This design was run with a modified .lib file in place of the original IHP SG13G2 PDK's. Gate delays, capacitances and power were changed (see the excerpt below), so these are not the results of the original IHP SG13G2. The PDK's .lef, .gds and wire RC files are unchanged.

===== config.mk =====
export PLATFORM = ihp-sg13g2
export DESIGN_NAME = scmp_alu_seq
export DESIGN_NICKNAME = d
export VERILOG_FILES = /design/src/rtl/scmp_alu_pkg.sv /design/src/rtl/scmp_bcd_nibble_add.sv /design/src/rtl/scmp_alu_seq.sv
export SDC_FILE = /design/constraint.sdc
export NUM_CORES = 1
export LEC_CHECK = 0
export BUFFER_PORTS_ARGS = -buffer_cell sg13g2_buf_1
export CORE_MARGIN = 20
export CORE_UTILIZATION = 31
export CTS_CLUSTER_SIZE = 6
export DETAILED_ROUTE_END_ITERATION = 10
export LIB_FILES = /design/modified/sg13g2_stdcell_typ_1p20V_25C.lib
export PLACE_DENSITY = 0.51
export REMOVE_ABC_BUFFERS = 1
export SYNTH_ARGS = -nofsm -noshare
export SYNTH_HDL_FRONTEND = slang
export SYNTH_HIERARCHICAL = 1
export SYNTH_SLANG_ARGS = --single-unit

===== constraint.sdc =====
create_clock -name clk -period 1.3 [get_ports clk]
set_clock_uncertainty 0.2 [all_clocks]
set_input_delay 0.195 -clock clk [delete_from_list [all_inputs] [get_ports clk]]
set_output_delay 0.195 -clock clk [all_outputs]
set_load 0.01 [all_outputs]

===== src/rtl/scmp_alu_pkg.sv =====
// Shared types and constants for the sequenced SC/MP ALU.
package scmp_alu_pkg;

   typedef enum logic [3:0] {
      OP_PASS = 4'd0,
      OP_AND  = 4'd1,
      OP_OR   = 4'd2,
      OP_XOR  = 4'd3,
      OP_ADD  = 4'd4,
      OP_DAD  = 4'd5,
      OP_RRL  = 4'd6,
      OP_INC  = 4'd7,
      OP_DEC  = 4'd8
   } alu_op_t;

   typedef enum logic [1:0] {
      IDLE,
      EXEC,
      DONE
   } alu_state_t;

   localparam logic [3:0] BCD_ADJ = 4'd6;

endpackage


===== src/rtl/scmp_bcd_nibble_add.sv =====
// Combinational single-digit BCD adder; results above 9 are corrected by +6 with carry out.
module scmp_bcd_nibble_add
   import scmp_alu_pkg::*;
(
   input  logic [3:0] a,
   input  logic [3:0] b,
   input  logic       ci,
   output logic [3:0] s,
   output logic       co
);

   logic [4:0] raw;

   always_comb begin
      raw = {1'b0, a} + {1'b0, b} + {4'b0, ci};
      s   = raw[3:0];
      co  = 1'b0;
      // Non-BCD digits go through the same rule; the 4-bit wrap gives the corrected digit.
      if (raw > 5'd9) begin
         s  = raw[3:0] + BCD_ADJ;
         co = 1'b1;
      end
   end

endmodule


===== src/rtl/scmp_alu_seq.sv =====
// Sequenced SC/MP ALU: done at accept+1+N (N=1; WIDTH/4 for DAD; max(cnt,1) for RRL); busy until done,
// start ignored while busy except in the done cycle. Nibble-serial DAD only when SCMP_ALU_DAD_EN is defined.
module scmp_alu_seq
   import scmp_alu_pkg::*;
#(
   parameter int WIDTH = 8,
   parameter int CNT_W = 3
) (
   input  logic             clk,
   input  logic             rst,
   input  logic             start,
   input  alu_op_t          op,
   input  logic [WIDTH-1:0] a,
   input  logic [WIDTH-1:0] b,
   input  logic [CNT_W-1:0] cnt,
   input  logic             cy_i,
   input  logic             ov_i,
   input  logic             flush,
   output logic             busy,
   output logic             done,
   output logic [WIDTH-1:0] res,
   output logic             cy_o,
   output logic             ov_o
);

   alu_state_t       state, state_nxt;
   alu_op_t          op_q, op_dec;
   logic [WIDTH-1:0] acc, bq, res_q;
   logic             cq, oq, cy_q, ov_q, rot_en;
   logic [CNT_W-1:0] step, steps_ld;
   logic             accept, commit, last_step;
   logic [WIDTH-1:0] alu_res;
   logic             alu_cy, alu_ov;
   logic [WIDTH:0]   add_sum, inc_sum;

`ifdef SCMP_ALU_DAD_EN
   localparam logic [CNT_W-1:0] DAD_STEPS = CNT_W'(WIDTH / 4);
   logic [3:0] dig;
   logic       dco;

   scmp_bcd_nibble_add u_nib (
      .a  (acc[3:0]),
      .b  (bq[3:0]),
      .ci (cq),
      .s  (dig),
      .co (dco)
   );
`endif

   assign commit    = (state == DONE) && !flush;
   assign accept    = start && !flush && ((state == IDLE) || commit);
   assign last_step = (step == CNT_W'(1));
   assign busy      = (state != IDLE);
   assign done      = commit;
   // The done cycle already shows the new result; the held copy is taken at the same time.
   assign res       = commit ? acc : res_q;
   assign cy_o      = commit ? cq  : cy_q;
   assign ov_o      = commit ? oq  : ov_q;

   always_comb begin
      op_dec = op;
`ifndef SCMP_ALU_DAD_EN
      if (op == OP_DAD) op_dec = OP_ADD;
`endif
      steps_ld = CNT_W'(1);
      case (op_dec)
         OP_RRL:  if (cnt != '0) steps_ld = cnt;
`ifdef SCMP_ALU_DAD_EN
         OP_DAD:  steps_ld = DAD_STEPS;
`endif
         default: ;
      endcase
   end

   always_comb begin
      state_nxt = state;
      case (state)
         IDLE:    if (accept) state_nxt = EXEC;
         EXEC:    if (flush) state_nxt = IDLE;
                  else if (last_step) state_nxt = DONE;
         DONE:    state_nxt = accept ? EXEC : IDLE;
         default: state_nxt = IDLE;
      endcase
   end

   always_ff @(posedge clk or posedge rst) begin
      if (rst) state <= IDLE;
      else     state <= state_nxt;
   end

   always_comb begin
      add_sum = {1'b0, acc} + {1'b0, bq} + {{WIDTH{1'b0}}, cq};
      inc_sum = {1'b0, acc} + (WIDTH+1)'(1);
      alu_res = acc;
      alu_cy  = cq;
      alu_ov  = oq;
      case (op_q)
         OP_AND: alu_res = acc & bq;
         OP_OR:  alu_res = acc | bq;
         OP_XOR: alu_res = acc ^ bq;
         OP_ADD: begin
            {alu_cy, alu_res} = add_sum;
            alu_ov = (acc[WIDTH-1] == bq[WIDTH-1]) && (add_sum[WIDTH-1] != acc[WIDTH-1]);
         end
`ifdef SCMP_ALU_DAD_EN
         OP_DAD: begin
            alu_res = {dig, acc[WIDTH-1:4]};
            alu_cy  = dco;
         end
`endif
         OP_RRL: if (rot_en) {alu_cy, alu_res} = {acc[0], cq, acc[WIDTH-1:1]};
         OP_INC: {alu_cy, alu_res} = inc_sum;
         OP_DEC: begin
            alu_res = acc - WIDTH'(1);
            alu_cy  = (acc == '0);
         end
         default: ;
      endcase
   end

   always_ff @(posedge clk or posedge rst) begin
      if (rst) begin
         op_q   <= OP_PASS;
         acc    <= '0;
         bq     <= '0;
         cq     <= 1'b0;
         oq     <= 1'b0;
         rot_en <= 1'b0;
         step   <= '0;
      end else if (accept) begin
         op_q   <= op_dec;
         acc    <= a;
         bq     <= b;
         cq     <= cy_i;
         oq     <= ov_i;
         rot_en <= (cnt != '0);
         step   <= steps_ld;
      end else if (state == EXEC) begin
         // acc doubles as the shift register: DAD and RRL consume it low end first.
         acc  <= alu_res;
         cq   <= alu_cy;
         oq   <= alu_ov;
         bq   <= bq >> 4;
         step <= step - CNT_W'(1);
      end
   end

   always_ff @(posedge clk or posedge rst) begin
      if (rst) begin
         res_q <= '0;
         cy_q  <= 1'b0;
         ov_q  <= 1'b0;
      end else if (commit) begin
         res_q <= acc;
         cy_q  <= cq;
         ov_q  <= oq;
      end
   end

endmodule


===== ihp-sg13g2_excerpts/config.mk =====
# Some lines of ihp-sg13g2/config.mk
# The design's config.mk overrides what is set with ?=.
export DONT_USE_CELLS += \
sg13g2_lgcp_1 \
sg13g2_sighold \
sg13g2_slgcp_1 \
sg13g2_dfrbp_2
export IO_PLACER_V ?= Metal2
export IO_PLACER_H ?= Metal3
export CORE_MARGIN ?= 17.5
export PLACE_DENSITY ?= 0.65
export MIN_ROUTING_LAYER    ?= Metal2
export MAX_ROUTING_LAYER    ?= Metal5

===== ihp-sg13g2_excerpts/tech.lef =====
# Some lines of ihp-sg13g2/lef/sg13g2_tech.lef
LAYER Metal1
  TYPE ROUTING ;
  DIRECTION HORIZONTAL ;
  PITCH 0.42 ;
  WIDTH 0.16 ;
END Metal1
LAYER Metal2
  TYPE ROUTING ;
  DIRECTION VERTICAL ;
  PITCH 0.48 ;
  WIDTH 0.20 ;
END Metal2
LAYER Metal3
  TYPE ROUTING ;
  DIRECTION HORIZONTAL ;
  PITCH 0.42 ;
  WIDTH 0.20 ;
END Metal3
LAYER Metal4
  TYPE ROUTING ;
  DIRECTION VERTICAL ;
  PITCH 0.48 ;
  WIDTH 0.20 ;
END Metal4
LAYER Metal5
  TYPE ROUTING ;
  DIRECTION HORIZONTAL ;
  PITCH 0.42 ;
  WIDTH 0.20 ;
END Metal5
# Some lines of ihp-sg13g2/lef/sg13g2_stdcell.lef
SITE CoreSite
  CLASS CORE ;
  SIZE 0.48 BY 3.78 ;
END CoreSite

===== ihp-sg13g2_excerpts/setRC.tcl =====
# Some lines of ihp-sg13g2/setRC.tcl
# Resistance in kohm and capacitance in pF, per um of wire. Final timing uses extracted values instead.
set_layer_rc -layer Metal2 -resistance 2.53519E-03 -capacitance 1.69121E-04
set_layer_rc -layer Metal3 -resistance 1.54329E-03 -capacitance 1.82832E-04
set_layer_rc -layer Metal4 -resistance 6.31424E-04 -capacitance 1.66454E-04
set_layer_rc -layer Metal5 -resistance 6.84051E-04 -capacitance 8.57431E-05
set_wire_rc -signal -resistance 2.07259E-03 -capacitance 1.73072E-04
set_wire_rc -clock -resistance 2.48603E-03 -capacitance 1.44812E-04

===== ihp-sg13g2_excerpts/modified/cells.lib =====
/* Modified .lib (not the original IHP SG13G2 values) */
/* Excerpt of the modified library that the flow read. It holds, for a selection of cell families,
   the type with the most total area after synthesis of run 1. It also covers part of the worst
   setup path after layout of run 1. Delay tables are given for some arcs of that path, cut to the
   rows and columns near its slews and loads. Where several tables fit an arc's edges, the slowest
   sets its delay; tables that set no delay on this path are left out. The other tables are samples,
   cut to their first index points. Everything else is left out. */
/* /design/modified/sg13g2_stdcell_typ_1p20V_25C.lib (modified) */
library (sg13g2_stdcell_typ_1p20V_25C) {
  delay_model : table_lookup;
  capacitive_load_unit (1,pf);
  leakage_power_unit : "1pW";
  time_unit : "1ns";
  voltage_unit : "1V";
  input_threshold_pct_fall : 50;
  input_threshold_pct_rise : 50;
  nom_voltage : 1.2;
  output_threshold_pct_fall : 50;
  output_threshold_pct_rise : 50;
  slew_lower_threshold_pct_fall : 20;
  slew_lower_threshold_pct_rise : 20;
  slew_upper_threshold_pct_fall : 80;
  slew_upper_threshold_pct_rise : 80;
  power_lut_template (POWER_7x7ds1) {
    variable_1 : input_transition_time;
    variable_2 : total_output_net_capacitance;
  }
  lu_table_template (TIMING_DELAY_7x7ds1) {
    variable_1 : input_net_transition;
    variable_2 : total_output_net_capacitance;
  }
  power_lut_template (passive_POWER_7x1ds1) {
    variable_1 : input_transition_time;
  }
  cell (sg13g2_a21oi_1) {
    area : 9.072;
    cell_leakage_power : 209.493;
    pin (Y) {
      direction : "output";
      function : "!((A1*A2)+B1)";
    }
    pin (A1) {
      direction : "input";
      capacitance : 0.00346601;
      rise_capacitance : 0.00343381;
      fall_capacitance : 0.00349821;
    }
    pin (A2) {
      direction : "input";
      capacitance : 0.00350691;
      rise_capacitance : 0.00356019;
      fall_capacitance : 0.00345363;
    }
    pin (B1) {
      direction : "input";
      capacitance : 0.00331003;
      rise_capacitance : 0.00339112;
      fall_capacitance : 0.00322896;
    }
  }
  cell (sg13g2_a221oi_1) {
    area : 14.5152;
    pin (Y) {
      direction : "output";
      function : "!((A1*A2)+(B1*B2)+C1)";
      timing () {
        related_pin : "B1";
        timing_sense : negative_unate;
        timing_type : combinational;
        when : "(A1 * !A2 * B2 * !C1)";
        cell_fall (TIMING_DELAY_7x7ds1) {
          index_1 ("0.0966, 0.174");
          index_2 ("0.001, 0.0234, 0.039");
          values ( \
            "0.0579264, 0.13715, 0.185808", \
            "0.0729824, 0.165165, 0.21634" \
          );
        }
      }
    }
    pin (A1) {
      direction : "input";
      capacitance : 0.00341153;
      rise_capacitance : 0.00338244;
      fall_capacitance : 0.00344063;
    }
    pin (A2) {
      direction : "input";
      capacitance : 0.00345284;
      rise_capacitance : 0.00350837;
      fall_capacitance : 0.00339732;
    }
    pin (B1) {
      direction : "input";
      capacitance : 0.00336321;
      rise_capacitance : 0.00335364;
      fall_capacitance : 0.00337278;
    }
    pin (B2) {
      direction : "input";
      capacitance : 0.00347368;
      rise_capacitance : 0.00354804;
      fall_capacitance : 0.00339933;
    }
    pin (C1) {
      direction : "input";
      capacitance : 0.00328429;
      rise_capacitance : 0.00337338;
      fall_capacitance : 0.00319519;
    }
  }
  cell (sg13g2_and2_1) {
    area : 9.072;
    cell_leakage_power : 159.628;
    pin (X) {
      direction : "output";
      function : "(A*B)";
      timing () {
        related_pin : "A";
        timing_sense : positive_unate;
        timing_type : combinational;
        cell_rise (TIMING_DELAY_7x7ds1) {
          index_1 ("0.0186, 0.0966, 0.174");
          index_2 ("0.001, 0.0234, 0.039");
          values ( \
            "0.0464082, 0.0945574, 0.125149", \
            "0.068941, 0.117772, 0.14831", \
            "0.0837277, 0.133136, 0.163834" \
          );
        }
      }
    }
    pin (A) {
      direction : "input";
      capacitance : 0.00200862;
      rise_capacitance : 0.00201005;
      fall_capacitance : 0.00200718;
    }
    pin (B) {
      direction : "input";
      capacitance : 0.00200353;
      rise_capacitance : 0.00204571;
      fall_capacitance : 0.00196136;
    }
  }
  cell (sg13g2_buf_1) {
    area : 7.2576;
    cell_leakage_power : 226.15;
    pin (X) {
      direction : "output";
      function : "A";
    }
    pin (A) {
      direction : "input";
      capacitance : 0.002535;
      rise_capacitance : 0.00256786;
      fall_capacitance : 0.00250214;
    }
  }
  cell (sg13g2_buf_2) {
    area : 9.072;
    pin (X) {
      direction : "output";
      function : "A";
      timing () {
        related_pin : "A";
        timing_sense : positive_unate;
        timing_type : combinational;
        cell_fall (TIMING_DELAY_7x7ds1) {
          index_1 ("0.0186, 0.0966");
          index_2 ("0.001, 0.0468");
          values ( \
            "0.0512801, 0.102957", \
            "0.0817561, 0.134525" \
          );
        }
      }
    }
    pin (A) {
      direction : "input";
      capacitance : 0.00293357;
      rise_capacitance : 0.00298256;
      fall_capacitance : 0.00288458;
    }
  }
  cell (sg13g2_dfrbpq_1) {
    area : 48.9888;
    cell_leakage_power : 602.409;
    pin (Q) {
      direction : "output";
      function : "IQ";
    }
    pin (CLK) {
      direction : "input";
      capacitance : 0.00238192;
      rise_capacitance : 0.00255364;
      fall_capacitance : 0.00218159;
      internal_power () {
        rise_power (passive_POWER_7x1ds1) {
          index_1 ("0.0186, 0.0966");
          values ( \
            "0.00905838, 0.00874161" \
          );
        }
      }
    }
    pin (D) {
      direction : "input";
      capacitance : 0.00122087;
      rise_capacitance : 0.0012122;
      fall_capacitance : 0.00122956;
    }
    pin (RESET_B) {
      direction : "input";
      capacitance : 0.00437453;
      rise_capacitance : 0.00438307;
      fall_capacitance : 0.00436741;
    }
    ff (IQ,IQN) {
      clear : "RESET_B'";
      clocked_on : "CLK";
      next_state : "D";
    }
  }
  cell (sg13g2_dfrbpq_2) {
    area : 50.8032;
    pin (Q) {
      direction : "output";
      function : "IQ";
      timing () {
        related_pin : "CLK";
        timing_sense : non_unate;
        timing_type : rising_edge;
        cell_fall (TIMING_DELAY_7x7ds1) {
          index_1 ("0.0186, 0.0966, 0.174");
          index_2 ("0.001, 0.0468");
          values ( \
            "0.123429, 0.169585", \
            "0.151236, 0.197339", \
            "0.169969, 0.216068" \
          );
        }
      }
    }
    pin (CLK) {
      direction : "input";
      capacitance : 0.00238999;
      rise_capacitance : 0.002562;
      fall_capacitance : 0.00218931;
    }
    pin (D) {
      direction : "input";
      capacitance : 0.00122402;
      rise_capacitance : 0.00121546;
      fall_capacitance : 0.00123259;
    }
    pin (RESET_B) {
      direction : "input";
      capacitance : 0.00441242;
      rise_capacitance : 0.00442133;
      fall_capacitance : 0.004405;
    }
    ff (IQ,IQN) {
      clear : "RESET_B'";
      clocked_on : "CLK";
      next_state : "D";
    }
  }
  cell (sg13g2_inv_1) {
    area : 5.4432;
    cell_leakage_power : 78.124;
    pin (Y) {
      direction : "output";
      function : "!(A)";
      timing () {
        related_pin : "A";
        timing_sense : negative_unate;
        timing_type : combinational;
        cell_rise (TIMING_DELAY_7x7ds1) {
          index_1 ("0.0186, 0.0966");
          index_2 ("0.001, 0.0234");
          values ( \
            "0.0250889, 0.103574", \
            "0.0485967, 0.155402" \
          );
        }
      }
    }
    pin (A) {
      direction : "input";
      capacitance : 0.00272408;
      rise_capacitance : 0.00277324;
      fall_capacitance : 0.00267492;
    }
  }
  cell (sg13g2_mux2_1) {
    area : 18.144;
    cell_leakage_power : 399.069;
    pin (X) {
      direction : "output";
      function : "(!S*A0)+(S*A1)";
      timing () {
        related_pin : "S";
        timing_sense : positive_unate;
        timing_type : combinational;
        when : "(!A0 * A1)";
        cell_fall (TIMING_DELAY_7x7ds1) {
          index_1 ("0.0186, 0.0966");
          index_2 ("0.001, 0.0234");
          values ( \
            "0.0746794, 0.120131", \
            "0.0957168, 0.141326" \
          );
        }
      }
    }
    pin (A0) {
      direction : "input";
      capacitance : 0.00216883;
      rise_capacitance : 0.00220195;
      fall_capacitance : 0.0021357;
    }
    pin (A1) {
      direction : "input";
      capacitance : 0.00225;
      rise_capacitance : 0.00228298;
      fall_capacitance : 0.00221701;
    }
    pin (S) {
      direction : "input";
      capacitance : 0.00393924;
      rise_capacitance : 0.00397534;
      fall_capacitance : 0.00390314;
    }
  }
  cell (sg13g2_nand2_1) {
    area : 7.2576;
    cell_leakage_power : 151.929;
    pin (Y) {
      direction : "output";
      function : "!(A*B)";
      timing () {
        related_pin : "A";
        timing_sense : negative_unate;
        timing_type : combinational;
        cell_rise (TIMING_DELAY_7x7ds1) {
          index_1 ("0.0186, 0.0966, 0.174");
          index_2 ("0.001, 0.0234, 0.039");
          values ( \
            "0.0302149, 0.115524, 0.173028", \
            "0.0581284, 0.172252, 0.231807", \
            "0.0720585, 0.2172, 0.283867" \
          );
        }
      }
      internal_power () {
        related_pin : "B";
        rise_power (POWER_7x7ds1) {
          index_1 ("0.0186, 0.0966");
          index_2 ("0.001, 0.0234, 0.039");
          values ( \
            "0.0025895, 0.00278536, 0.0027526", \
            "0.00238699, 0.00260465, 0.00261155" \
          );
        }
      }
    }
    pin (A) {
      direction : "input";
      capacitance : 0.00259734;
      rise_capacitance : 0.00263488;
      fall_capacitance : 0.0025598;
    }
    pin (B) {
      direction : "input";
      capacitance : 0.00268031;
      rise_capacitance : 0.00278643;
      fall_capacitance : 0.00257418;
    }
  }
  cell (sg13g2_nor2_1) {
    area : 7.2576;
    cell_leakage_power : 157.555;
    pin (Y) {
      direction : "output";
      function : "!(A+B)";
    }
    pin (A) {
      direction : "input";
      capacitance : 0.0031319;
      rise_capacitance : 0.00310255;
      fall_capacitance : 0.00316126;
    }
    pin (B) {
      direction : "input";
      capacitance : 0.00300663;
      rise_capacitance : 0.00308255;
      fall_capacitance : 0.0029307;
    }
  }
  cell (sg13g2_nor4_2) {
    area : 21.7728;
    pin (Y) {
      direction : "output";
      function : "!(A+B+C+D)";
      timing () {
        related_pin : "B";
        timing_sense : negative_unate;
        timing_type : combinational;
        cell_fall (TIMING_DELAY_7x7ds1) {
          index_1 ("0.174, 0.3294");
          index_2 ("0.001, 0.0468, 0.078");
          values ( \
            "0.0689022, 0.14588, 0.18305", \
            "0.0913831, 0.195138, 0.241617" \
          );
        }
      }
    }
    pin (A) {
      direction : "input";
      capacitance : 0.00593165;
      rise_capacitance : 0.00586312;
      fall_capacitance : 0.00600016;
    }
    pin (B) {
      direction : "input";
      capacitance : 0.00588867;
      rise_capacitance : 0.0058708;
      fall_capacitance : 0.00590654;
    }
    pin (C) {
      direction : "input";
      capacitance : 0.00584222;
      rise_capacitance : 0.00587115;
      fall_capacitance : 0.00581329;
    }
    pin (D) {
      direction : "input";
      capacitance : 0.00569999;
      rise_capacitance : 0.00589024;
      fall_capacitance : 0.00550974;
    }
  }
  cell (sg13g2_o21ai_1) {
    area : 9.072;
    cell_leakage_power : 132.972;
    pin (Y) {
      direction : "output";
      function : "!((A1+A2)*B1)";
      timing () {
        related_pin : "A1";
        timing_sense : negative_unate;
        timing_type : combinational;
        cell_rise (TIMING_DELAY_7x7ds1) {
          index_1 ("0.0186, 0.0966");
          index_2 ("0.001, 0.0234");
          values ( \
            "0.0574837, 0.192319", \
            "0.0819995, 0.220188" \
          );
        }
      }
      internal_power () {
        related_pin : "B1";
        rise_power (POWER_7x7ds1) {
          index_1 ("0.0186, 0.0966");
          index_2 ("0.001, 0.0234");
          values ( \
            "0.00132913, 0.00173218", \
            "0.00120876, 0.00154695" \
          );
        }
      }
    }
    pin (A1) {
      direction : "input";
      capacitance : 0.00316926;
      rise_capacitance : 0.00325633;
      fall_capacitance : 0.00308218;
    }
    pin (A2) {
      direction : "input";
      capacitance : 0.00314016;
      rise_capacitance : 0.00331589;
      fall_capacitance : 0.00296444;
    }
    pin (B1) {
      direction : "input";
      capacitance : 0.00301705;
      rise_capacitance : 0.00310164;
      fall_capacitance : 0.00293246;
    }
  }
  cell (sg13g2_or2_1) {
    area : 9.072;
    cell_leakage_power : 213.705;
    pin (X) {
      direction : "output";
      function : "(A+B)";
    }
    pin (A) {
      direction : "input";
      capacitance : 0.00278969;
      rise_capacitance : 0.00277901;
      fall_capacitance : 0.00280035;
    }
    pin (B) {
      direction : "input";
      capacitance : 0.00259575;
      rise_capacitance : 0.00265432;
      fall_capacitance : 0.00253716;
    }
  }
  cell (sg13g2_or3_1) {
    area : 12.7008;
    pin (X) {
      direction : "output";
      function : "(A+B+C)";
      timing () {
        related_pin : "C";
        timing_sense : positive_unate;
        timing_type : combinational;
        cell_fall (TIMING_DELAY_7x7ds1) {
          index_1 ("0.0186, 0.0966, 0.174");
          index_2 ("0.001, 0.0234, 0.039");
          values ( \
            "0.109261, 0.181739, 0.218995", \
            "0.137066, 0.210176, 0.247138", \
            "0.159434, 0.233812, 0.271231" \
          );
        }
      }
    }
    pin (A) {
      direction : "input";
      capacitance : 0.00293148;
      rise_capacitance : 0.00294344;
      fall_capacitance : 0.00291954;
    }
    pin (B) {
      direction : "input";
      capacitance : 0.00285622;
      rise_capacitance : 0.00289775;
      fall_capacitance : 0.00281469;
    }
    pin (C) {
      direction : "input";
      capacitance : 0.00271548;
      rise_capacitance : 0.00282431;
      fall_capacitance : 0.00260666;
    }
  }
  cell (sg13g2_xnor2_1) {
    area : 14.5152;
    cell_leakage_power : 428.487;
    pin (Y) {
      direction : "output";
      function : "!(A^B)";
      timing () {
        related_pin : "A";
        timing_sense : non_unate;
        timing_type : combinational;
        cell_rise (TIMING_DELAY_7x7ds1) {
          index_1 ("0.0186, 0.0966, 0.174");
          index_2 ("0.001, 0.0234");
          values ( \
            "0.0473246, 0.162181", \
            "0.0712859, 0.190167", \
            "0.0861711, 0.214339" \
          );
        }
      }
    }
    pin (A) {
      direction : "input";
      capacitance : 0.00657749;
      rise_capacitance : 0.00661633;
      fall_capacitance : 0.00653866;
    }
    pin (B) {
      direction : "input";
      capacitance : 0.00595332;
      rise_capacitance : 0.00597824;
      fall_capacitance : 0.0059284;
    }
  }
}

# results with the modified .lib
==> Word-level counts from Yosys, hierarchy flattened <==
Index checks and enable logic that the tools add are counted.
{ "classes": {"reduce_logical": 18, "eq_ne": 17, "muxes": 26, "n_addsub": 5, "bitwise_logic": 3} }
{ "ops": {"columns": ["operator", "count"], "rows": [
  ["8-bit one-hot mux with 7 select lines", 1],
  ["8-bit 2-to-1 mux", 6],
  ["4-bit by 3-bit equality test with 1-bit output, second input constant", 5],
  ["3-bit 2-to-1 mux", 4],
  ["8-bit by 1-bit adder with 9-bit output, second input constant", 1],
  ["8-bit by 8-bit adder with 9-bit output", 1],
  ["9-bit by 1-bit adder with 9-bit output", 1],
  ["1-bit 2-to-1 mux", 9],
  ["8-bit bitwise AND", 1],
  ["4-bit by 2-bit equality test with 1-bit output, second input constant", 2],
  ["8-bit logical NOT", 1],
  ["8-bit OR", 1],
  ["8-bit nonzero test", 1],
  ["8-bit by 1-bit subtractor with 8-bit output, second input constant", 1],
  ["8-bit bitwise XOR", 1],
  ["2-bit 2-to-1 mux", 3],
  ["3-bit inequality test, second input constant", 2],
  ["2-bit one-hot mux with 3 select lines", 1],
  ["3-bit AND reduction", 2],
  ["2-bit nonzero test", 3],
  ["5-bit nonzero test", 1],
  ["4-bit by 1-bit equality test with 1-bit output, second input constant", 1],
  ["4-bit equality test, second input constant", 1],
  ["1-bit logical AND", 4],
  ["14 further kinds", 15]
]} }
{ "totals": {"reg_bits": 38, "elab_cells": 80, "out_inout_bits": 12, "in_bits": 29} }

==> Longest topological paths before layout <==
Gate-level depths: netlist of run 1.
{ "logic_depth": {"ltp_word": 7, "mapped_depth": 10, "depth_no_buf": 8} }

==> Worst setup path before layout of run 1 <==
OpenSTA, ideal clock, no wires.
{ "synth_path": {"path_kind": "register to register", "from": "register bq[0]", "to": "register acc[4]", "path_slack_ps": -43, "setup_ps": 86, "arrival_ps": 1056, "path_stages_with_launch": 10, "t_required_ps": 1014, "n_path_buf": 1, "period_less_slack_ps": 1343, "path_cell_list": "dfrbpq_1 > buf_8 > o21ai_1 > a221oi_1 > or3_1 > o21ai_1 > xnor2_1 > a221oi_1 > a21oi_1 > a21o_1"} }
{ "synth_between": {"elab_chain_len": 5} }
{ "synth_rtl": {"columns": ["element", "line", "text"], "rows": [
  ["start: declaration", "scmp_alu_seq.sv:28", "logic [WIDTH-1:0] acc, bq, res_q;"],
  ["start signal: assignment", "scmp_alu_seq.sv:143", "bq <= bq >> 4;"],
  ["8-bit by 8-bit adder with 9-bit output", "scmp_alu_seq.sv:92", "add_sum = {1'b0, acc} + {1'b0, bq} + {{WIDTH{1'b0}}, cq};"],
  ["9-bit by 1-bit adder with 9-bit output", "scmp_alu_seq.sv:92", null],
  ["8-bit one-hot mux with 7 select lines", "scmp_alu_seq.sv:97", "case (op_q)"],
  ["8-bit 2-to-1 mux", "scmp_alu_seq.sv:138", "end else if (state == EXEC) begin"],
  ["8-bit 2-to-1 mux", "scmp_alu_seq.sv:130", "end else if (accept) begin"],
  ["end signal: assignment", "scmp_alu_seq.sv:140", "acc <= alu_res;"],
  ["end: declaration", "scmp_alu_seq.sv:28", null]
]} }
No other way between the ends. The select of a mux whose other input is x is not followed.
A chain may end at the register's enable or synchronous reset.

==> Worst setup path after layout of run 1 <==
{ "layout_path": {"from": "register acc[0]", "to": "register oq"} }
{ "layout_between": {"elab_chain_len": 7} }
{ "layout_rtl": {"columns": ["element", "line", "text"], "rows": [
  ["8-bit by 8-bit adder with 9-bit output", "scmp_alu_seq.sv:92", null],
  ["9-bit by 1-bit adder with 9-bit output", "scmp_alu_seq.sv:92", null],
  ["1-bit inequality test", "scmp_alu_seq.sv:103", "alu_ov = (acc[WIDTH-1] == bq[WIDTH-1]) && (add_sum[WIDTH-1] != acc[WIDTH-1]);"],
  ["1-bit logical AND", "scmp_alu_seq.sv:103", null],
  ["1-bit 2-to-1 mux", "scmp_alu_seq.sv:97", null],
  ["1-bit 2-to-1 mux", "scmp_alu_seq.sv:138", null],
  ["1-bit 2-to-1 mux", "scmp_alu_seq.sv:130", null],
  ["end signal: assignment", "scmp_alu_seq.sv:135", "oq <= ov_i;"],
  ["end signal: assignment", "scmp_alu_seq.sv:142", "oq <= alu_ov;"],
  ["end: declaration", "scmp_alu_seq.sv:29", "logic cq, oq, cy_q, ov_q, rot_en;"]
]} }
No other way between the ends. The select of a mux whose other input is x is not followed.

==> The excerpt's cells in the synthesized netlist of run 1 <==
{ "synth_cell_usage": {"columns": ["cell_type", "count", "area_um2"], "rows": [
  ["dfrbpq_1", 38, 1861.6],
  ["o21ai_1", 60, 544.3],
  ["nand2_1", 43, 312.1],
  ["a21oi_1", 30, 272.2],
  ["a221oi_1", 18, 261.3],
  ["nor2_1", 24, 174.2],
  ["inv_1", 28, 152.4],
  ["buf_1", 18, 130.6],
  ["mux2_1", 5, 90.7],
  ["xnor2_1", 6, 87.1],
  ["or2_1", 8, 72.6],
  ["and2_1", 7, 63.5],
  ["or3_1", 4, 50.8],
  ["buf_2", 3, 27.2],
  ["nor4_2", 1, 21.8],
  ["types not in the excerpt (18)", 99, 1167.8],
  ["all cells", 392, 5290.1]
]} }

==> Worst setup path after layout of run 1, arc by arc <==
Extracted parasitics: loads include the wires, and delays are computed at the effective capacitance, not at the whole load.
{ "layout_path_start": {"path_kind": "register to register", "launch_clk_at_ns": 0.1912} }
{ "layout_arcs": {"columns": ["cell_type", "pins", "edges", "wire_delay_in_ns", "in_slew_ns", "fanout", "load_pF", "cell_delay_ns"], "rows": [
  ["dfrbpq_2", "CLK -> Q", "rise -> fall", 0.0000, 0.0341, 5, 0.0209, 0.1489],
  ["o21ai_1", "A1 -> Y", "fall -> rise", 0.0002, 0.0330, 3, 0.0141, 0.1409],
  ["a221oi_1", "B1 -> Y", "rise -> fall", 0.0001, 0.1445, 2, 0.0125, 0.1118],
  ["nor4_2", "B -> Y", "fall -> rise", 0.0001, 0.0908, 3, 0.0217, 0.2214],
  ["nor4_2", "B -> Y", "rise -> fall", 0.0003, 0.2048, 1, 0.0090, 0.0876],
  ["or3_1", "C -> X", "fall -> fall", 0.0001, 0.0564, 2, 0.0141, 0.1651],
  ["buf_2", "A -> X", "fall -> fall", 0.0002, 0.0654, 2, 0.0092, 0.0789],
  ["mux2_1", "S -> X", "fall -> fall", 0.0000, 0.0237, 1, 0.0062, 0.0866],
  ["o21ai_1", "A1 -> Y", "fall -> rise", 0.0001, 0.0300, 1, 0.0044, 0.0816]
]} }
{ "layout_capture": {"arrival_ns": 1.3155, "t_required_ns": 1.1961, "path_slack_ns": -0.1194} }

# results with the modified .lib
==> results.ini, run 1 <==
[run_status]
outcome=complete, but fails checks
violations=negative setup slack

[yosys]
synth.avg_cell_area_um2=13.5
yosysTopAreaCell=dfrbpq_1
seq_area_frac_synth_pct=35.2
ys_warn_count=3
synth_cells=392
synth_seq_cells=38
synth_top_area_share_pct=35.2
synth_area_um2=5290
synth_area_leaders=dfrbpq_1, o21ai_1, nand2_1, a21oi_1, a221oi_1
synth.distinct_cells=33

[clock_tree]
cts_tree=built
cts_buffers=9
path_clk_slew_ns=0.03
htreeDepth=3
clk_path_buf_depth=2
cts_sinks=38
cts-root-buf=buf_4
clock_latency_ns=0.19

[die]
tap_cells=0
io_pins=41
dieWidth_um=171
num_rows=33
core-area_um2=16200
dieArea_um2=29100
die-height_um=171
start_util_pct=32.6

[min_path]
hold_path.class=reg -> reg
holdPathStages=1

[timing]
layout_min_cycle_time_ns=1.42
layout_setup_ws_ns=-0.119
setup-violations-final=7
rsz0062_at_grt=yes
relSlewSlack_pct=91.8
drv_fanout=0
fmax_mhz=705
worstMarginPinSlew_ns=0.205
holdWs_ns=0.0241
maxSlewViolCount=0
finalCritPeriodShare_pct=109
hold_viol=0

[detailed_routing]
dr_wl_metal4_um=671
highest_layer=Metal5
drcViolationCount=0
wl_per_cell_um=25.3
vias=3648
first_pass_iters=4
wl_metal2_mm=7.66
metal3WireLength_mm=6.72
viasPerCell=6.11
routed_wl_mm=15.1
drt-initial-drc-count=151
ant_nets=0

[grt]
grt_max_degree=9
gr-total-overflow=0
grt_pass1_wl_mm=23.0
grt_usage_pct=6.99
antenna_found_initial=0
grt_pass1_vias=3603

[power_and_ir_drop]
p_sw_share_pct=36.6
power.leakage_nw=783
powerDensity_nw_per_um2=824
combPwrFrac_pct=56.0
clkPwrFrac_pct=10.6
p_sw_mw=2.21
power_mw=6.04
internal_power_mw=3.82
p_seq_share_pct=33.4
peakVddDrop_v=0.0131

[finish]
n_antenna_cell=0
final_core_util_pct=45.2
n_fill_cell=1046
finalNonFillerCells=597
drive_gt1_share_pct=16.1
areaGrowthSynthToFinish_pct=38.5
fin_area_um2=7330
nets=626

[worst_setup_path]
r2r_cells=8
worstPathRequired_ns=1.20
crit_arrival_ns=1.32
cp_max_fo=5
cpPeakStageDelay_ns=0.22
cp-end-kind=flip-flop
worstSetupPathType=reg -> reg
cp-start-kind=flip-flop
critical_path.cell_chain=o21ai_1 -> a221oi_1 -> nor4_2 -> nor4_2 -> or3_1 -> buf_2 -> mux2_1 -> o21ai_1
slowest_stage=nor4_2

[placement]
place_congestion=0.507
dp_hpwl_mm=12.0
port_buffers=40
placed_area_um2=6470
dp.cells=542

[flow_run]
cap_violations=0

## cell type report
cell class | instances | area [um^2] | share of cell area [%]
multi-input cells | 300 | 3130 | 42.6
flip-flops and latches | 38 | 1880 | 25.7
inverters | 29 | 165 | 2.25
repair buffers | 219 | 2010 | 27.5
clock buffers | 11 | 145 | 1.98
## stage by stage
stage / setup TNS, ns / worst slack [ns]
2_1_floorplan: -2.26 / -0.326
3_3_place_gp: -0.417 / -0.0847
3_5_place_dp: -0.489 / -0.0824
4_1_cts: -0.337 / -0.0805
5_1_grt: -1.28 / -0.203
6_report: -0.628 / -0.119
## power by group through the flow
stage          clock network (mW)  logic, mW  registers (mW)
2_1_floorplan                   0       1.54            2.06
3_3_place_gp                    0       2.97            2.00
3_5_place_dp                    0       2.99            2.01
4_1_cts                     0.657       3.18            2.01
5_1_grt                     0.704       3.69            2.05
6_report                    0.643       3.38            2.02
## worst max-delay path, delay by kind of cell (launching register included)
kind | cells | cell delay [ns]
DFF | 1 | 0.15
buffers and inverters | 1 | 0.08
and+or+nand+nor | 3 | 0.48
AOI/OAI and AO/OA | 3 | 0.33
muxes | 1 | 0.09
## layout by cell type (no fill, tap or decap), types with 4 or more instances in the layout
| cell type | n |
|---|---|
| a21o_1 | 9 |
| a21oi_1 | 27 |
| a221oi_1 | 18 |
| a22oi_1 | 18 |
| and2_1 | 6 |
| buf_1 | 157 |
| buf_2 | 30 |
| buf_4 | 12 |
| buf_8 | 9 |
| dfrbpq_1 | 27 |
| dfrbpq_2 | 11 |
| dlygate4sd3_1 | 22 |
| inv_1 | 25 |
| inv_2 | 4 |
| mux2_1 | 5 |
| nand2_1 | 34 |
| nand2_2 | 11 |
| nand2b_1 | 6 |
| nand3_1 | 14 |
| nor2_1 | 20 |
| nor2_2 | 4 |
| nor2b_1 | 5 |
| nor3_1 | 10 |
| nor3_2 | 4 |
| nor4_1 | 6 |
| o21ai_1 | 60 |
| or2_1 | 7 |
| or3_1 | 4 |
| xnor2_1 | 6 |
## final timing paths
check | from | to | slack, ns
min in group asynchronous | rst | acc[5]$_DFFE_PP0P_ | 0.09
setup reg to reg | acc[0]$_DFFE_PP0P_ | oq$_DFFE_PP0P_ | -0.12
hold / removal | step[2]$_DFFE_PP0P_ | state[1]$_DFFE_PP0P_ | 0.02
hold reg to reg | step[2]$_DFFE_PP0P_ | state[1]$_DFFE_PP0P_ | 0.02
max in group asynchronous | rst | bq[2]$_DFFE_PP0P_ | 0.57
setup / recovery | acc[0]$_DFFE_PP0P_ | oq$_DFFE_PP0P_ | -0.12
## metal layers
metal	vias up	GRT usage, %
Metal1	1858	-
Metal2	1680	17.3
Metal3	106	11.3
Metal4	4	0.0632
Metal5	-	0
## state kept, by name (all words and copies together) (netlist names)
register and cells:
oq 1, acc 8, cq 1, bq 8
state 2, res_q 8, rot_en 1, step 3
ov_q 1, op_q 4, cy_q 1
## synthesized netlist by cell type, drive strengths merged
cell,instances
inv,29
nor2b,6
or2,8
nand3,14
a221oi,18
nor4,9
nand4,3
xor2,3
and2,7
or3,4
nand2b,7
mux4,2
buf,25
dfrbpq,38
nor3,14
nand2,45
a22oi,18
xnor2,6
and4,2
and3,4
o21ai,60
a21o,9
a21oi,30
nor2,24
nand3b,2
mux2,5
## cells by family after synthesis
logic type | Yosys count | synth area share (%)
muxes | 7 | 3.16
xor gates and xnor gates | 9 | 2.47
buffers and inverters | 54 | 7.79
AOI/OAI and AO/OA | 135 | 26.2
and+or+nand+nor | 149 | 25.2
DFF | 38 | 35.2
## timing repair
action / CTS / global route
setup buffers: 8 / 15
pin swaps: 17 / 32
gates resized for setup: 17 / 38
endpoints found under the hold margin: 19 / 1
setup endpoints to repair: 16 / 20
hold buffers: 21 / 1
No activity file was read; power rests on OpenSTA's default activity.
==> run 2, diff against run 1 <==
--- a/config.mk
+++ b/config.mk
@@ -12,6 +12,7 @@
 export DETAILED_ROUTE_END_ITERATION = 10
 export LIB_FILES = /design/modified/sg13g2_stdcell_typ_1p20V_25C.lib
 export PLACE_DENSITY = 0.51
+export RECOVER_POWER = 100
 export REMOVE_ABC_BUFFERS = 1
 export SYNTH_ARGS = -nofsm -noshare
 export SYNTH_HDL_FRONTEND = slang
# results with the modified .lib
==> results.ini, run 2 (synthesis gave the netlist of run 1 again) <==
[run_status]
outcome=complete, but fails checks
violations=negative setup slack

[die]
io_pins=41  ; unchanged
start_util_pct=32.6  ; unchanged
num_rows=33  ; unchanged
core-area_um2=16200  ; unchanged
die-height_um=171  ; unchanged
tap_cells=0  ; unchanged
dieArea_um2=29100  ; unchanged
dieWidth_um=171  ; unchanged

[grt]
grt_max_degree=9  ; unchanged
grt_pass1_vias=3603  ; unchanged
grt_pass1_wl_mm=23.0  ; unchanged
antenna_found_initial=0  ; unchanged
grt_usage_pct=6.99  ; unchanged
gr-total-overflow=0  ; unchanged

[finish]
nets=626  ; unchanged
finalNonFillerCells=597  ; unchanged
areaGrowthSynthToFinish_pct=37.6
n_fill_cell=1054  ; +0.76%
top_regs=acc (8), bq (8), res_q (8)
most-common-layout-cells=buf_1, o21ai_1, nand2_1
mostFrequentLayoutCell=buf_1
n_antenna_cell=0  ; unchanged
drive_gt1_share_pct=14.7  ; -1.3 points

[worst_setup_path]
slowest_stage=nor4_2
worstSetupPathType=reg -> reg
worstPathRequired_ns=1.20  ; about the same
critical_path.cell_chain=o21ai_1 -> a221oi_1 -> nor4_2 -> nor4_2 -> or3_1 -> buf_2 -> mux2_1 -> o21ai_1
cp-start-kind=flip-flop
cp_max_fo=5  ; unchanged
cpPeakStageDelay_ns=0.22  ; about the same
cp-end-kind=flip-flop
crit_arrival_ns=1.32  ; about the same

[detailed_routing]
drt-initial-drc-count=155  ; +2.6%
viasPerCell=6.15  ; +0.60%
wl_per_cell_um=25.3  ; about the same
wl_metal2_mm=7.74  ; +1.1%
routed_wl_mm=15.1  ; about the same
first_pass_iters=4  ; unchanged
vias=3670  ; +0.60%
dr_wl_metal4_um=570  ; -15%
highest_layer=Metal4
drcViolationCount=0  ; unchanged
ant_nets=0  ; unchanged
metal3WireLength_mm=6.79  ; +1.0%

[clock_tree]
cts_tree=built
htreeDepth=3  ; unchanged
clk_path_buf_depth=2  ; unchanged
cts_buffers=9  ; unchanged
cts_sinks=38  ; unchanged
clock_latency_ns=0.19  ; about the same
cts-root-buf=buf_4
path_clk_slew_ns=0.03  ; about the same

[timing]
relSlewSlack_pct=91.0  ; -0.87 points
fmax_mhz=702  ; -0.42%
holdWs_ns=0.0264  ; +0.00230 ns
layout_setup_ws_ns=-0.125  ; -0.00605 ns
maxSlewViolCount=0  ; unchanged
drv_fanout=0  ; unchanged
layout_min_cycle_time_ns=1.43  ; +0.00605 ns
finalCritPeriodShare_pct=110  ; +0.47 points
setup-violations-final=8  ; +1
rsz0062_at_grt=yes
worstMarginPinSlew_ns=0.227  ; +0.0219 ns
hold_viol=0  ; unchanged

[power_and_ir_drop]
powerDensity_nw_per_um2=829  ; +0.61%
peakVddDrop_v=0.0131  ; -0.36%
power.leakage_nw=783  ; about the same

[placement]
port_buffers=40  ; unchanged
place_congestion=0.507  ; unchanged
dp.cells=542  ; unchanged
dp_hpwl_mm=12.0  ; unchanged

[min_path]
hold_path.class=reg -> reg

[flow_run]
cap_violations=0  ; unchanged

## run 2: changes by cell type in the layout (fill, tap and decap cells not counted)
cell | before | now
buf_1 | 157 | 164
buf_2 | 30 | 26
buf_8 | 9 | 7
buf_4 | 12 | 11
nand2_1 | 34 | 35
nand2_2 | 11 | 10
## run 2: stage by stage
stage	power (mW)	setup TNS (ns)	util (%)	area, um^2	worst slack, ns
finish	6.03	-0.676	44.9	7280	-0.125
global route	6.43	-2.24	44.9	7280	-0.203
CTS	5.84	-0.337	43.5	7060	-0.0805
detailed placement	5.00	-0.489	39.9	6470	-0.0824
global placement	4.97	-0.417	39.9	6470	-0.0847
floorplan	3.60	-2.26	-	5040	-0.326
## run 2: worst paths after layout
check	startpoint	endpoint	slack, ns	cells after the start
setup / recovery	acc[0]$_DFFE_PP0P_	oq$_DFFE_PP0P_	-0.13	8
hold / removal	res_q[5]$_DFF_PP0_	res_q[5]$_DFF_PP0_	0.03	1
setup reg to reg	acc[0]$_DFFE_PP0P_	oq$_DFFE_PP0P_	-0.13	8
hold reg to reg	res_q[5]$_DFF_PP0_	res_q[5]$_DFF_PP0_	0.03	1
max in group asynchronous	rst	bq[2]$_DFFE_PP0P_	0.51	4
min in group asynchronous	rst	acc[5]$_DFFE_PP0P_	0.14	3
## run 2: area by class of cell
type / count / area, um^2 / share of cell area [%]
multi-input cells: 300 / 3120 / 42.9
clock buffers: 11 / 145 / 1.99
inverters: 29 / 165 / 2.27
flip-flops and latches: 38 / 1880 / 25.8
repair buffers: 219 / 1970 / 27.0
## run 2: timing repair
| item | 4_1_cts | 5_1_grt |
|---|---|---|
| hold buffers | 21 | 1 |
| pin swaps | 17 | 32 |
| setup endpoints to repair | 16 | 20 |
| hold endpoints to repair | 19 | 1 |
| resized for setup | 17 | 38 |
| setup buffers | 8 | 15 |
## run 2: critical path, delay by kind of cell (launching register included)
| kind | cells | cell delay, ns |
|---|---|---|
| DFF | 1 | 0.15 |
| muxes | 1 | 0.09 |
| and+or+nand+nor | 3 | 0.48 |
| AOI/OAI and AO/OA | 3 | 0.33 |
| buffers and inverters | 1 | 0.08 |
## run 2: where the power goes
part / internal (mW) / switching, mW / total (mW)
logic: 1.67 / 1.70 / 3.37
registers: 1.77 / 0.241 / 2.02
clock network: 0.369 / 0.273 / 0.643
## run 2: layer usage
layer,track usage (%),vias to the layer above
Metal1,-,1860
Metal2,17.3,1709
Metal3,11.3,101
Metal4,0.0632,0
Metal5,0,-
==> run 3, diff against run 2 <==
--- a/config.mk
+++ b/config.mk
@@ -11,7 +11,7 @@
 export CTS_CLUSTER_SIZE = 6
 export DETAILED_ROUTE_END_ITERATION = 10
 export LIB_FILES = /design/modified/sg13g2_stdcell_typ_1p20V_25C.lib
-export PLACE_DENSITY = 0.51
+export PLACE_DENSITY = 0.49
 export RECOVER_POWER = 100
 export REMOVE_ABC_BUFFERS = 1
 export SYNTH_ARGS = -nofsm -noshare
==> constraint.sdc (replaced) <==
create_clock -name clk -period 1.73 [get_ports clk]
set_clock_uncertainty 0.2 [all_clocks]
set_input_delay 0.2595 -clock clk [delete_from_list [all_inputs] [get_ports clk]]
set_output_delay 0.2595 -clock clk [all_outputs]
set_load 0.01 [all_outputs]
# results with the modified .lib
==> results.ini, run 3 (synthesis gave the netlist of run 1 again) <==
[detailed_routing]
vias=3125  ; -15%
drt-initial-drc-count=152  ; -1.9%
first_pass_iters=4  ; unchanged
viasPerCell=6.68  ; +8.6%
wl_per_cell_um=29.0  ; +15%
drcViolationCount=0  ; unchanged
routed_wl_mm=13.6  ; -10%
ant_nets=0  ; unchanged

[power_and_ir_drop]
combPwrFrac_pct=46.7  ; -9.2 points
clkPwrFrac_pct=12.8  ; +2.1 points
power_mw=3.79  ; -37%
p_sw_share_pct=38.3  ; +1.6 points
internal_power_mw=2.33  ; -39%
powerDensity_nw_per_um2=648  ; -22%
p_sw_mw=1.45  ; -35%
peakVddDrop_v=0.00766  ; -41%
power.leakage_nw=854  ; +9.1%
p_seq_share_pct=40.6  ; +7.2 points

[timing]
fmax_mhz=630  ; -10%
rsz0062_at_grt=no
holdWs_ns=0.0174  ; -0.00900 ns
worstMarginPinSlew_ns=0.307  ; +0.0797 ns
finalCritPeriodShare_pct=91.8  ; -18 points
tns_ns=0  ; +0.676 ns
layout_min_cycle_time_ns=1.59  ; +0.163 ns
relSlewSlack_pct=87.8  ; -3.2 points
drv_fanout=0  ; unchanged
maxSlewViolCount=0  ; unchanged
hold_viol=0  ; unchanged
setup-violations-final=0  ; -8

[worst_setup_path]
worstSetupPathType=reg -> reg
cp_max_fo=8  ; +3
worstPathRequired_ns=1.64  ; +0.44 ns
crit_arrival_ns=1.50  ; +0.18 ns
r2r_slack_ns=0.14  ; +0.27 ns
cp-end-kind=flip-flop
cp-start-kind=flip-flop

[finish]
n_fill_cell=1101  ; +4.5%
nets=497  ; -21%
n_antenna_cell=0  ; unchanged
areaGrowthSynthToFinish_pct=10.4
drive_gt1_share_pct=3.63  ; -11 points
top_regs=acc (8), bq (8), res_q (8)
finalNonFillerCells=468  ; -22%
most-common-layout-cells=buf_1, o21ai_1, nand2_1
mostFrequentLayoutCell=buf_1

[clock_tree]
clock_latency_ns=0.19  ; about the same
clk_path_buf_depth=2  ; unchanged
cts_sinks=38  ; unchanged
cts_tree=built
path_clk_slew_ns=0.04  ; about the same
cts-root-buf=buf_4
cts_resized=0  ; -17
htreeDepth=3  ; unchanged
cts_buffers=9  ; unchanged
cts_setup_buffers=0  ; -8

[run_status]
outcome=complete, no violations

[min_path]
hold_path.class=in -> reg

[die]
num_rows=33  ; unchanged
core-area_um2=16200  ; unchanged
tap_cells=0  ; unchanged
io_pins=41  ; unchanged
dieArea_um2=29100  ; unchanged
die-height_um=171  ; unchanged
start_util_pct=32.6  ; unchanged
dieWidth_um=171  ; unchanged

[grt]
gr-total-overflow=0  ; unchanged
grt_max_degree=9  ; unchanged
grt_pass1_vias=3208  ; -11%
antenna_found_initial=0  ; unchanged
grt_pass1_wl_mm=21.2  ; -7.8%
grt_usage_pct=6.57  ; -0.43 points

[placement]
port_buffers=40  ; unchanged
dp_hpwl_mm=10.8  ; -9.8%
dp.cells=456  ; -16%
place_congestion=0.511  ; +0.81%

[flow_run]
cap_violations=0  ; unchanged

run 3: final timing paths:
kind	end	from	cells past startpoint
min in group asynchronous	cq$_DFFE_PP0P_	rst	2
worst min register to register	ov_q$_DFF_PP0_	ov_q$_DFF_PP0_	1
worst min-delay path	bq[4]$_DFFE_PP0P_	b[4]	3
worst max register to register	acc[7]$_DFFE_PP0P_	acc[1]$_DFFE_PP0P_	9
worst max-delay path	acc[7]$_DFFE_PP0P_	acc[1]$_DFFE_PP0P_	9
max in group asynchronous	res_q[4]$_DFF_PP0_	rst	4
run 3: power by group through the flow:
stage / Sequential (mW) / Clock [mW] / Combinational, mW
floorplan: 1.55 / 0 / 1.16
global placement: 1.55 / 0 / 1.76
detailed placement: 1.55 / 0 / 1.77
CTS: 1.54 / 0.499 / 1.78
global route: 1.57 / 0.533 / 1.96
finish: 1.54 / 0.483 / 1.77
run 3: cell type report:
type | count | area [um^2] | area share, %
clock buffers | 11 | 145 | 2.49
inverters | 29 | 160 | 2.73
multi-input cells | 300 | 3010 | 51.5
flip-flops and latches | 38 | 1860 | 31.9
repair buffers | 90 | 666 | 11.4
run 3: worst max-delay path, stage by stage (launching register included):
cell and delay (ns):
dfrbpq_1 0.16, buf_2 0.11, a22oi_1 0.12, a221oi_1 0.10, nor4_1 0.27, nor4_1 0.09
or3_1 0.21, xor2_1 0.11, mux2_1 0.10, nand2_2 0.04
run 3: timing repair:
action                                  in CTS  in global routing
endpoints found under the setup margin       0                  0
hold buffers                                 1                  0
hold endpoints to repair                     1                  0
run 3: through the flow:
stage / instance area (um^2) / utilization [%] / setup slack (ns)
2_1_floorplan: 5040 / - / 0.0399
3_3_place_gp: 5690 / 35.1 / 0.202
3_5_place_dp: 5690 / 35.1 / 0.208
4_1_cts: 5860 / 36.1 / 0.173
5_1_grt: 5840 / 36.0 / 0.0430
6_report: 5840 / 36.0 / 0.142
run 3: routing by layer:
metal   track usage [%]  up-vias  wire length (um)
Metal1                -     1593                 -
Metal2             15.6     1432              6410
Metal3             11.1       94              6420
Metal4                0        6               700
Metal5                0        -                65
